<file path="src/rtl/shift_pkg.sv">
// rtl/shift_pkg.sv - shared state encoding and bit-order constants for the shift engine
package shift_pkg;

  typedef enum logic {
    IDLE   = 1'b0,
    ACTIVE = 1'b1
  } shift_state_e;

  localparam logic MSB_FIRST = 1'b0;
  localparam logic LSB_FIRST = 1'b1;

endpackage

</file>
<file path="src/rtl/shift_engine_if.sv">
// rtl/shift_engine_if.sv - load/strobe/serial bundle between a shift engine and its controller
interface shift_engine_if #(
  parameter int WIDTH = 8
);

  logic             loadValid;
  logic             loadReady;
  logic [WIDTH-1:0] parallelDataIn;
  logic             lsbFirst;
  logic             sampleEdge;
  logic             shiftEdge;
  logic             serialDataIn;
  logic             serialDataOut;
  logic [WIDTH-1:0] parallelDataOut;
  logic             busy;
  logic             done;

  modport master (
    output loadValid, parallelDataIn, lsbFirst, sampleEdge, shiftEdge, serialDataIn,
    input  loadReady, serialDataOut, parallelDataOut, busy, done
  );

  modport slave (
    input  loadValid, parallelDataIn, lsbFirst, sampleEdge, shiftEdge, serialDataIn,
    output loadReady, serialDataOut, parallelDataOut, busy, done
  );

endinterface

</file>
<file path="src/rtl/shift_bit_counter.sv">
// rtl/shift_bit_counter.sv - saturating bit counter flagging the shift that completes a word
module shift_bit_counter #(
  parameter int WIDTH = 8
) (
  input  logic clk,
  input  logic reset,
  input  logic clear,
  input  logic inc,
  output logic terminal
);

  localparam int CW = $clog2(WIDTH + 1);

  logic [CW-1:0] count_q, count_d;

  always_comb begin
    count_d = count_q;
    if (clear) begin
      count_d = '0;
    end else if (inc && (count_q != CW'(WIDTH))) begin
      count_d = count_q + CW'(1);
    end
  end

  // Terminal is combinational so the engine can act on the completing shift itself.
  assign terminal = inc && !clear && (count_q == CW'(WIDTH - 1));

  always_ff @(posedge clk or posedge reset) begin
    if (reset) begin
      count_q <= '0;
    end else begin
      count_q <= count_d;
    end
  end

endmodule

</file>
<file path="src/rtl/shift_engine.sv">
// rtl/shift_engine.sv - strobe-driven full-duplex shift register with selectable bit order
module shift_engine
  import shift_pkg::*;
#(
  parameter int WIDTH = 8
) (
  input logic           clk,
  input logic           reset,
  shift_engine_if.slave bus
);

  shift_state_e     state_q, state_d;
  logic [WIDTH-1:0] shreg_q, shreg_d;
  logic [WIDTH-1:0] pdo_q, pdo_d;
  logic [WIDTH-1:0] shifted;
  logic             sample_q, sample_d;
  logic             mode_q, mode_d;
  logic             done_q, done_d;
  logic             load;
  logic             shift;
  logic             in_bit;
  logic             terminal;

  assign load  = (state_q == IDLE) && bus.loadValid;
  assign shift = (state_q == ACTIVE) && bus.shiftEdge;

  // A coincident sample strobe feeds the live input straight into the vacated end.
  assign in_bit  = bus.sampleEdge ? bus.serialDataIn : sample_q;
  assign shifted = (mode_q == LSB_FIRST) ? {in_bit, shreg_q[WIDTH-1:1]}
                                         : {shreg_q[WIDTH-2:0], in_bit};

  shift_bit_counter #(
    .WIDTH(WIDTH)
  ) u_bit_counter (
    .clk      (clk),
    .reset    (reset),
    .clear    (load),
    .inc      (shift),
    .terminal (terminal)
  );

  always_ff @(posedge clk or posedge reset) begin
    if (reset) begin
      state_q <= IDLE;
    end else begin
      state_q <= state_d;
    end
  end

  always_comb begin
    state_d = state_q;
    case (state_q)
      IDLE:    if (bus.loadValid) state_d = ACTIVE;
      ACTIVE:  if (terminal) state_d = IDLE;
      default: state_d = IDLE;
    endcase
  end

  always_comb begin
    bus.loadReady = (state_q == IDLE);
    bus.busy      = (state_q == ACTIVE);
  end

  always_comb begin
    shreg_d  = shreg_q;
    sample_d = sample_q;
    mode_d   = mode_q;
    pdo_d    = pdo_q;
    done_d   = terminal;
    if (load) begin
      shreg_d = bus.parallelDataIn;
      mode_d  = bus.lsbFirst;
    end
    if ((state_q == ACTIVE) && bus.sampleEdge) begin
      sample_d = bus.serialDataIn;
    end
    if (shift) begin
      shreg_d = shifted;
    end
    if (terminal) begin
      pdo_d = shifted;
    end
  end

  always_ff @(posedge clk or posedge reset) begin
    if (reset) begin
      shreg_q  <= '0;
      sample_q <= 1'b0;
      mode_q   <= MSB_FIRST;
      pdo_q    <= '0;
      done_q   <= 1'b0;
    end else begin
      shreg_q  <= shreg_d;
      sample_q <= sample_d;
      mode_q   <= mode_d;
      pdo_q    <= pdo_d;
      done_q   <= done_d;
    end
  end

  assign bus.serialDataOut   = (mode_q == LSB_FIRST) ? shreg_q[0] : shreg_q[WIDTH-1];
  assign bus.parallelDataOut = pdo_q;
  assign bus.done            = done_q;

endmodule

</file>
<file path="src/flat_wrapper.sv">
// flat-port wrapper written by rule: the top's interface ports become plain ports
module shift_engine_flat import shift_pkg::*;
#(
  parameter int WIDTH = 8
)
  (clk, reset, bus_loadValid, bus_parallelDataIn, bus_lsbFirst, bus_sampleEdge, bus_shiftEdge, bus_serialDataIn, bus_loadReady, bus_serialDataOut, bus_parallelDataOut, bus_busy, bus_done);
  shift_engine_if #(.WIDTH(WIDTH)) bus_i ();
  input logic clk;
  input logic reset;
  input wire logic [$bits(bus_i.loadValid)-1:0] bus_loadValid;
  input wire logic [$bits(bus_i.parallelDataIn)-1:0] bus_parallelDataIn;
  input wire logic [$bits(bus_i.lsbFirst)-1:0] bus_lsbFirst;
  input wire logic [$bits(bus_i.sampleEdge)-1:0] bus_sampleEdge;
  input wire logic [$bits(bus_i.shiftEdge)-1:0] bus_shiftEdge;
  input wire logic [$bits(bus_i.serialDataIn)-1:0] bus_serialDataIn;
  output wire logic [$bits(bus_i.loadReady)-1:0] bus_loadReady;
  output wire logic [$bits(bus_i.serialDataOut)-1:0] bus_serialDataOut;
  output wire logic [$bits(bus_i.parallelDataOut)-1:0] bus_parallelDataOut;
  output wire logic [$bits(bus_i.busy)-1:0] bus_busy;
  output wire logic [$bits(bus_i.done)-1:0] bus_done;
  assign bus_i.loadValid = bus_loadValid;
  assign bus_i.parallelDataIn = bus_parallelDataIn;
  assign bus_i.lsbFirst = bus_lsbFirst;
  assign bus_i.sampleEdge = bus_sampleEdge;
  assign bus_i.shiftEdge = bus_shiftEdge;
  assign bus_i.serialDataIn = bus_serialDataIn;
  assign bus_loadReady = bus_i.loadReady;
  assign bus_serialDataOut = bus_i.serialDataOut;
  assign bus_parallelDataOut = bus_i.parallelDataOut;
  assign bus_busy = bus_i.busy;
  assign bus_done = bus_i.done;
  shift_engine #(.WIDTH(WIDTH)) u_core (.clk(clk), .reset(reset), .bus(bus_i));
endmodule
</file>
<file path="config.mk">
export PLATFORM = ihp-sg13g2
export DESIGN_NAME = shift_engine_flat
export DESIGN_NICKNAME = d
export VERILOG_FILES = /design/src/rtl/shift_pkg.sv /design/src/rtl/shift_engine_if.sv /design/src/rtl/shift_bit_counter.sv /design/src/rtl/shift_engine.sv /design/src/flat_wrapper.sv
export SDC_FILE = /design/constraint.sdc
export NUM_CORES = 1
export LEC_CHECK = 0
export ABC_AREA = 1
export BUFFER_PORTS_ARGS = -buffer_cell sg13g2_buf_1
export CAP_MARGIN = 20
export CELL_PAD_IN_SITES_DETAIL_PLACEMENT = 0
export CELL_PAD_IN_SITES_GLOBAL_PLACEMENT = 1
export CORE_UTILIZATION = 45
export DETAILED_ROUTE_END_ITERATION = 16
export PLACE_DENSITY = 0.95
export SLEW_MARGIN = 15
export SYNTH_ARGS = -nofsm -noshare
export SYNTH_HDL_FRONTEND = slang
export SYNTH_SLANG_ARGS = --single-unit
</file>
<file path="constraint.sdc">
create_clock -name clk -period 2.3 [get_ports clk]
set_input_delay 0.345 -clock clk [delete_from_list [all_inputs] [get_ports clk]]
set_output_delay 0.345 -clock clk [all_outputs]
set_load 0.005 [all_outputs]
</file>
==> results.toml, run 1 <==
[yosys]
synth_cells = 143
synth-seq-cells = 24
netlist_top_cells_count = "nand2_1 (43), dfrbpq_1 (24), inv_1 (15), o21ai_1 (14), nand3_1 (13)"
synth-seq-area-share_pct = 54.7
syn_nets = 158
synth_warnings = 1
synth.distinct_cells = 18
yosysTopAreaCellShare_pct = 54.7
syn_area_per_cell_sq_um = 15.0
netlist_area_sq_um = 2150
synth_flop_cell = "dfrbpq_1"
yosys.cell_count.top_type = "nand2_1"
yosys.area.top_type = "dfrbpq_1"
netlist_top_cells_area = "dfrbpq_1 (55%), nand2_1 (15%), o21ai_1 (5.9%), nand3_1 (5.5%), inv_1 (3.8%)"

[job]
cap_violations = 0

[clocking]
path_clk_slew_ns = 0.07
clock_latency_ns = 0.21
cts_root_buffer = "buf_2"
cts_tree = "done"
ctsResizeCount = 0
cts.path.max_buffers = 2
h-tree-depth = 2
holdBufCountCts = 0
cts_buffers = 5
cts.sinks = 24
postCtsSetupBuffers = 0

[critical_path]
worst-setup-path-type = "flip-flop to output pin"
cpPeakStageDelay_ns = 0.22
arrival_ns = 0.86
worstSetupStartpointType = "flip-flop"
critPathBufInv = 2
cp-end-kind = "output pin"
crit_family = "buffers and inverters"
crit_fanout = 7
critPathRequiredTime_ns = 1.96
r2r-start = "u_core.u_bit_counter.count_q[2]$_DFFE_PP0P_"
path_common_cell = "buf_1"
crit_chain = "buf_1, mux2_1, buf_1"
slowest_stage = "dfrbpq_1"
crit_start = "u_core.mode_q$_DFFE_PP0P_"

[detailed_routing]
dr.pass1.iters = 4
post_drt_wl_per_cell_um = 21.7
drc = 0
antenna_left = 0
vias = 1034
routed_wl_um = 3920
drtIter0Drc = 85
vias_per_cell = 5.71

[power]
peakVddDrop_mv = 9.35
seqPwrFrac_pct = 63.7
combPwrFrac_pct = 27.1
p_per_area_nw_per_um2 = 561
intPower_w = 0.000997
swShare_pct = 26.5
leakagePower_nw = 132
switching_power_w = 0.000359
p_clk_share_pct = 9.2

[die]
start_util_pct = 48.7
n_tap_cell = 0
rows = 17
coreArea_sq_um = 4410
dieHeight_um = 104
die_x_um = 104
ioPinCount = 27
die-area_sq_um = 10800

[sta]
max-slew-margin-rel_pct = 91.2
period_share_pct = 52.2
whs_ns = 0.302
finalClockSkew_ns = 0.00983
tightest_slew_ns = 0.220
hold_viol = 0
period_needed_ns = 1.20
fin_setup_tns_ns = 0
final-setup-viol-count = 0
rsz0062_at_grt = "no"
drv_fanout = 0
fmax_mhz = 832
final-max-slew-violation-count = 0

[finish]
drive_gt1_share_pct = 5.52
antenna_cells = 0
final_nets = 198
final_util_pct = 54.8
area_growth_pct = 12.5

[grt]
grt_overflow_total = 0
grt_usage_pct = 5.57
grt_pass1_wl_um = 6450
grt_pass1_vias = 1060
grt_max_degree = 9
antenna_found_initial = 0

[placed_design]
post-dp-hpwl_um = 3160
io_buffers = 26
routabilityCongestion = 0.486

[min_path]
hp-start = "u_core.sample_q$_DFFE_PP0P_"
hold_class = "flip-flop to flip-flop"

[status]
outcome = "finished clean"
## layout by cell type (no fill, tap or decap), drive strengths merged
| cell type | synthesis | final |
|---|---|---|
| nand3 | 13 | 13 |
| a22oi | 2 | 2 |
| a21o | 1 | 1 |
| nand2 | 45 | 45 |
| nand2b | 8 | 8 |
| nor3 | 1 | 1 |
| inv | 17 | 17 |
| nor2b | 1 | 1 |
| a21oi | 6 | 6 |
| o21ai | 14 | 14 |
| mux2 | 1 | 1 |
| nor2 | 7 | 7 |
| buf | 2 | 40 |
| nor4 | 1 | 1 |
| dfrbpq | 24 | 24 |
## sequential cells by signal, summed over array words and instances (netlist names)
register	flops
u_core.bus.parallelDataOut	8
u_core.shreg_q	8
u_core.u_bit_counter.count_q	4
u_core.bus.busy	1
u_core.bus.done	1
u_core.mode_q	1
u_core.sample_q	1
## power groups by stage
| stage | registers (W) | clock network (W) | logic, W |
|---|---|---|---|
| after floorplan | 0.000861 | 0 | 0.000250 |
| after global placement | 0.000869 | 0 | 0.000360 |
| after detailed placement | 0.000874 | 0 | 0.000368 |
| after CTS | 0.000866 | 0.000128 | 0.000370 |
| after global routing | 0.000877 | 0.000144 | 0.000424 |
| final | 0.000864 | 0.000125 | 0.000367 |
## per-stage QoR
stage | cell area (sq um) | std cells | setup slack [ns] | power, W
3_3_place_gp | 2370 | 176 | 1.10 | 0.00123
2_1_floorplan | 2150 | 143 | 1.33 | 0.00111
3_5_place_dp | 2370 | 176 | 1.01 | 0.00124
6_report | 2420 | 181 | 1.10 | 0.00136
5_1_grt | 2420 | 181 | 1.02 | 0.00145
4_1_cts | 2420 | 181 | 1.09 | 0.00136
## worst paths after layout
kind / to / slack (ns) / depth (start not counted)
max reg2reg: u_core.bus.parallelDataOut[2]$_DFFE_PP0P_ / 1.16 / 6
max: bus_serialDataOut / 1.10 / 3
min in group asynchronous: u_core.bus.parallelDataOut[3]$_DFFE_PP0P_ / 0.46 / 2
min reg2reg: u_core.sample_q$_DFFE_PP0P_ / 0.30 / 2
max in group asynchronous: u_core.bus.parallelDataOut[5]$_DFFE_PP0P_ / 1.37 / 4
min: u_core.sample_q$_DFFE_PP0P_ / 0.30 / 2
## per-layer routing
layer | global-route usage, % | wire length, um
Metal2 | 14.7 | 2050
Metal3 | 8.38 | 1730
Metal4 | 0 | 143
Metal5 | 0 | 0
## worst register-to-register path, stage by stage (launching register included)
cell and delay [ns]:
dfrbpq_1 0.23, nand3_1 0.17, nor3_2 0.12, buf_1 0.17, buf_1 0.18, nand2_1 0.08
o21ai_1 0.05
## cells by family after synthesis
group | share of synthesized area, %
AND/OR/NAND/NOR | 28.5
flip-flops | 54.7
AO/OA/AOI/OAI | 10.0
buffers and inverters | 5.91
multiplexers | 0.845
## area by class of cell
| cell class | count | area (sq um) |
|---|---|---|
| Fill cell | 265 | 1990 |
| Sequential cell | 24 | 1180 |
| Multi-Input combinational cell | 100 | 846 |
| Timing Repair Buffer | 35 | 254 |
| Inverter | 17 | 96.2 |
| Clock buffer | 5 | 45.4 |
(Power assumes the default switching activity.)
==> inputs of run 2 (changes only) <==
--- a/config.mk
+++ b/config.mk
@@ -10,9 +10,9 @@
 export CAP_MARGIN = 20
 export CELL_PAD_IN_SITES_DETAIL_PLACEMENT = 0
 export CELL_PAD_IN_SITES_GLOBAL_PLACEMENT = 1
-export CORE_UTILIZATION = 45
+export CORE_UTILIZATION = 38
 export DETAILED_ROUTE_END_ITERATION = 16
-export PLACE_DENSITY = 0.95
+export PLACE_DENSITY = 0.88
 export SLEW_MARGIN = 15
 export SYNTH_ARGS = -nofsm -noshare
 export SYNTH_HDL_FRONTEND = slang
==> constraint.sdc (replaced) <==
create_clock -name clk -period 1.1 [get_ports clk]
set_input_delay 0.165 -clock clk [delete_from_list [all_inputs] [get_ports clk]]
set_output_delay 0.165 -clock clk [all_outputs]
set_load 0.005 [all_outputs]
==> run 2 against run 1 <==
Sequential power up 110%. Clock power rose to 2.7 times the previous value. First-iteration DRC count down 20%. Combinational power is 110% higher. Non-clock buffer count unchanged. Die area is 12% higher. Critical path type is now flip-flop to flip-flop. Global-route usage fell by 0.54 points. Utilization fell by 9.3 points. Setup slack worse by 1.0 ns. Highest routed layer is now Metal5. Wire length rose by 4.1%. Critical path depth increased by 2. Via count barely moved. Largest cell class unchanged.
==> results.toml, run 2 (synthesis results as in run 1) <==
[status]
outcome = "finished clean"

[sta]
fmax_mhz = 989
hold_viol = 0
rsz0062_at_grt = "yes"
whs_ns = 0.154
tightest_slew_ns = 0.241
drv_fanout = 0
setup_ws_ns = 0.0891
finalClockSkew_ns = 0.00269
max-slew-margin-rel_pct = 90.4
final-setup-viol-count = 0
period_needed_ns = 1.01
period_share_pct = 91.9
final-max-slew-violation-count = 0

[die]
dieHeight_um = 110
die-area_sq_um = 12100
start_util_pct = 39.9
rows = 19
ioPinCount = 27
coreArea_sq_um = 5380
die_x_um = 110
n_tap_cell = 0

[finish]
drive_gt1_share_pct = 5.52
antenna_cells = 0
final_cell_mix = "nand2_1 (43), buf_1 (35), dfrbpq_1 (24), inv_1 (15), o21ai_1 (14)"
area_growth_pct = 13.8
final_area_sq_um = 2440
mostFrequentLayoutCell = "nand2_1"
final_cells = 181
final_nets = 198
fill_cells = 352

[critical_path]
slowest_stage = "dfrbpq_1"
worstSetupStartpointType = "flip-flop"
cpPeakStageDelay_ns = 0.22
arrival_ns = 1.07
crit_fanout = 7
critPathRequiredTime_ns = 1.16
critPathBufInv = 1
cp-end-kind = "flip-flop"
crit_chain = "nand3_1, nor3_2, buf_1, nand2_1, o21ai_1"
crit_family = "simple AND/OR/NAND/NOR gates"
worst-setup-path-type = "flip-flop to flip-flop"

[detailed_routing]
drc = 0
antenna_left = 0
vias_per_cell = 5.72
vias = 1035
drtIter0Drc = 68
dr.pass1.iters = 4
routed_wl_um = 4080
post_drt_wl_per_cell_um = 22.6

[power]
p_per_area_nw_per_um2 = 1200
peakVddDrop_mv = 6.94
finalPower_w = 0.00293
leakagePower_nw = 188

[placed_design]
routabilityCongestion = 0.481
dp_cells = 176
post-dp-hpwl_um = 3270
dpl_cell_area_sq_um = 2370
dp_slack_ns = 0.101
io_buffers = 26

[clocking]
path_clk_slew_ns = 0.04
cts.path.max_buffers = 2
ctsResizeCount = 0
h-tree-depth = 2
clock_latency_ns = 0.19
cts_root_buffer = "buf_4"
holdBufCountCts = 0
cts_tree = "done"
cts_buffers = 5
postCtsSetupBuffers = 0
cts.sinks = 24

[min_path]
hold_class = "primary input to flip-flop"

[grt]
antenna_found_initial = 0
grt_usage_pct = 5.03
grt_pass1_wl_um = 6690
grt_overflow_total = 0
grt_pass1_vias = 1098
grt_max_degree = 9

[job]
cap_violations = 0
==> run 2: final cells by class <==
class	count	area, sq um	area share, %
multi-input cells	100	846	34.6
clock buffers	5	72.6	2.97
inverters	17	96.2	3.93
flip-flops and latches	24	1180	48.1
repair buffers	35	254	10.4
==> run 2: worst reg2reg max path: cells and delay by family, from the launching register on <==
kind,cells,stage delay [ns]
and+or+nand+nor,3,0.42
AOI/OAI and AO/OA,1,0.05
DFF,1,0.22
buffers and inverters,1,0.18
==> run 2: path summary, 6_finish.rpt <==
check | start | to | slack (ns) | cells after the start
worst max-delay path | u_core.u_bit_counter.count_q[2]$_DFFE_PP0P_ | u_core.bus.parallelDataOut[5]$_DFFE_PP0P_ | 0.09 | 5
worst min-delay path | bus_lsbFirst | u_core.mode_q$_DFFE_PP0P_ | 0.15 | 3
worst max register to register | u_core.u_bit_counter.count_q[2]$_DFFE_PP0P_ | u_core.bus.parallelDataOut[5]$_DFFE_PP0P_ | 0.09 | 5
worst min register to register | u_core.bus.parallelDataOut[3]$_DFFE_PP0P_ | u_core.bus.parallelDataOut[3]$_DFFE_PP0P_ | 0.29 | 2
max in group asynchronous | reset | u_core.bus.parallelDataOut[2]$_DFFE_PP0P_ | 0.58 | 3
min in group asynchronous | reset | u_core.shreg_q[0]$_DFFE_PP0P_ | 0.21 | 2
==> run 2: power by group <==
part	internal, W	switching (W)
combinational	0.000335	0.000426
sequential	0.00167	0.000160
clock	0.000167	0.000173
total	0.00217	0.000758
==> run 2: metal layers <==
layer	vias up	routed length, um	track usage (%)
Metal3	29	1830	7.98
Metal2	451	2130	12.7
Metal1	553	-	-
Metal5	-	4	0
Metal4	2	116	0
==> run 2: stage by stage <==
step / TNS, ns / utilization [%]
floorplan: 0 / -
global route: -0.00932 / 45.4
CTS: 0 / 45.4
finish: 0 / 45.4
detailed placement: 0 / 44.1
global placement: 0 / 44.1
==> inputs of run 3 (changes only) <==
--- a/config.mk
+++ b/config.mk
@@ -5,15 +5,16 @@
 export SDC_FILE = /design/constraint.sdc
 export NUM_CORES = 1
 export LEC_CHECK = 0
-export ABC_AREA = 1
 export BUFFER_PORTS_ARGS = -buffer_cell sg13g2_buf_1
 export CAP_MARGIN = 20
 export CELL_PAD_IN_SITES_DETAIL_PLACEMENT = 0
 export CELL_PAD_IN_SITES_GLOBAL_PLACEMENT = 1
-export CORE_UTILIZATION = 38
+export CORE_UTILIZATION = 40
 export DETAILED_ROUTE_END_ITERATION = 16
+export MAX_ROUTING_LAYER = Metal4
 export PLACE_DENSITY = 0.88
 export SLEW_MARGIN = 15
 export SYNTH_ARGS = -nofsm -noshare
 export SYNTH_HDL_FRONTEND = slang
+export SYNTH_HIERARCHICAL = 1
 export SYNTH_SLANG_ARGS = --single-unit
==> run 3 against run 2 <==
Sequential cell count unchanged. Synthesized cell count down 27%. Sequential share of layout area about the same. Worst hold slack better by 0.0015 ns. Die area down 4.0%.
==> results.toml, run 3 <==
[yosys]
syn_area_per_cell_sq_um = 20.3
synth_warnings = 5
synth.distinct_cells = 21
synth_flop_cell = "dfrbpq_1"
syn_nets = 120
netlist_top_cells_count = "dfrbpq_1 (24), mux2_1 (22), nand2_1 (14), inv_1 (10), nand3_1 (7)"
netlist_area_sq_um = 2130
yosysTopAreaCellShare_pct = 55.2
yosys.cell_count.top_type = "dfrbpq_1"
synth_cells = 105
synth-seq-area-share_pct = 55.2
synth-seq-cells = 24
yosys.area.top_type = "dfrbpq_1"
netlist_top_cells_area = "dfrbpq_1 (55%), mux2_1 (19%), nand2_1 (4.8%), nand3_1 (3.0%), mux2_2 (2.8%)"

[detailed_routing]
vias = 842
drc = 0
vias_per_cell = 5.77
antenna_left = 0
dr.pass1.iters = 4
post_drt_wl_per_cell_um = 24.6
routed_wl_um = 3600
drtIter0Drc = 33

[clocking]
cts.path.max_buffers = 2
postCtsSetupBuffers = 0
holdBufCountCts = 0
cts_buffers = 5
ctsResizeCount = 0
h-tree-depth = 2
clock_latency_ns = 0.19
cts_root_buffer = "buf_4"
cts_tree = "done"
cts.sinks = 24
path_clk_slew_ns = 0.04

[grt]
antenna_found_initial = 0
grt_overflow_total = 0
grt_max_degree = 8
grt_pass1_vias = 920
grt_usage_pct = 6.55
grt_pass1_wl_um = 5860

[power]
p_per_area_nw_per_um2 = 1220
peakVddDrop_mv = 8.69
leakagePower_nw = 163

[critical_path]
crit_chain = "buf_2, mux2_1, buf_1"
worst-setup-path-type = "flip-flop to output pin"
critPathRequiredTime_ns = 0.94
critPathBufInv = 2
cp-end-kind = "output pin"
worstSetupStartpointType = "flip-flop"
crit_family = "buffers and inverters"
cpPeakStageDelay_ns = 0.23
crit_fanout = 7
arrival_ns = 0.84
slowest_stage = "dfrbpq_1"

[status]
outcome = "finished clean"

[finish]
final_nets = 160
mostFrequentLayoutCell = "buf_1"
final_util_pct = 49.6
final_cell_mix = "buf_1 (35), dfrbpq_1 (23), mux2_1 (22), nand2_1 (14), inv_1 (10)"
drive_gt1_share_pct = 11.0
antenna_cells = 0
fill_cells = 303
area_growth_pct = 14.9

[die]
ioPinCount = 27
die_x_um = 108
rows = 18
start_util_pct = 43.2
n_tap_cell = 0
coreArea_sq_um = 4930
die-area_sq_um = 11700
dieHeight_um = 108

[job]
cap_violations = 0

[sta]
fin_setup_tns_ns = 0
hold_viol = 0
fmax_mhz = 998
finalClockSkew_ns = 0.00221
whs_ns = 0.156
period_share_pct = 91.1
period_needed_ns = 1.00
drv_fanout = 0
final-setup-viol-count = 0
max-slew-margin-rel_pct = 92.4
final-max-slew-violation-count = 0
rsz0062_at_grt = "no"
tightest_slew_ns = 0.191

[placed_design]
io_buffers = 26
post-dp-hpwl_um = 2870
routabilityCongestion = 0.563

[min_path]
hold_class = "primary input to flip-flop"
## run 3: cell count changes in the layout (fill, tap and decap cells not counted), sizes merged, moves of 2 or more
cell and delta:
a22oi -2, nand3 -6, nand2 -31, buf +5
mux2 +24, a21oi -6, o21ai -14, xor2 +2
nor2 -4, or2 +6, nand2b -6, inv -7
## run 3: per-layer routing
layer	GRT usage, %	wire [um]	up-vias
Metal4	0	10	0
Metal2	12.0	2010	389
Metal3	7.37	1580	6
Metal1	-	-	447
Metal5	-	0	-
## run 3: area by class of cell
class                           instances  area (sq um)  area share [%]
Clock buffer                            8          94.3            3.85
Inverter                               10          54.4            2.22
Multi-Input combinational cell         67           844            34.5
Sequential cell                        24          1180            48.1
Timing Repair Buffer                   37           278            11.3
## run 3: cells by family (layout without fill, tap and decap cells)
kind of cell,Yosys count,count (layout),synth area share [%]
AND/OR/NAND/NOR,38,38,15.4
flip-flops,24,24,55.2
AO/OA/AOI/OAI,1,1,0.596
XOR/XNOR,3,3,2.04
buffers and inverters,14,55,5.20
multiplexers,25,25,21.6
## run 3: worst paths after layout
path                       slack [ns]                                       from                                          end  cells after the start
min                              0.16                      bus_parallelDataIn[6]                u_core/shreg_q[6]$_DFFE_PP0P_                      3
min in group asynchronous        0.25                                      reset                    u_core/bus.done$_DFF_PP0_                      2
min reg2reg                      0.32  u_core/bus.parallelDataOut[5]$_DFFE_PP0P_    u_core/bus.parallelDataOut[5]$_DFFE_PP0P_                      1
max reg2reg                       0.1                  u_core/bus.busy$_DFF_PP0_  u_core/u_bit_counter/count_q[1]$_DFFE_PP0P_                      6
max in group asynchronous        0.66                                      reset    u_core/bus.parallelDataOut[1]$_DFFE_PP0P_                      3
max                               0.1                  u_core/mode_q$_DFFE_PP0P_                            bus_serialDataOut                      3
## run 3: stage by stage
stage	instances	instance area, sq um	worst slack, ns	total power, W
floorplan	105	2150	0.0201	0.00239
global placement	138	2350	0.0575	0.00259
detailed placement	138	2350	0.0457	0.00261
CTS	146	2450	0.0900	0.00300
global route	146	2450	0.00462	0.00315
finish	146	2450	0.0976	0.00298
## run 3: tightest hold or removal path, cell delays in order
cell	delay, ns
buf_1	0.05
nand2_1	0.03
nand3_1	0.06
## run 3: where the power goes
group	switching, W	internal, W
Clock	0.000188	0.000198
Combinational	0.000319	0.000465
Sequential	0.000161	0.00165
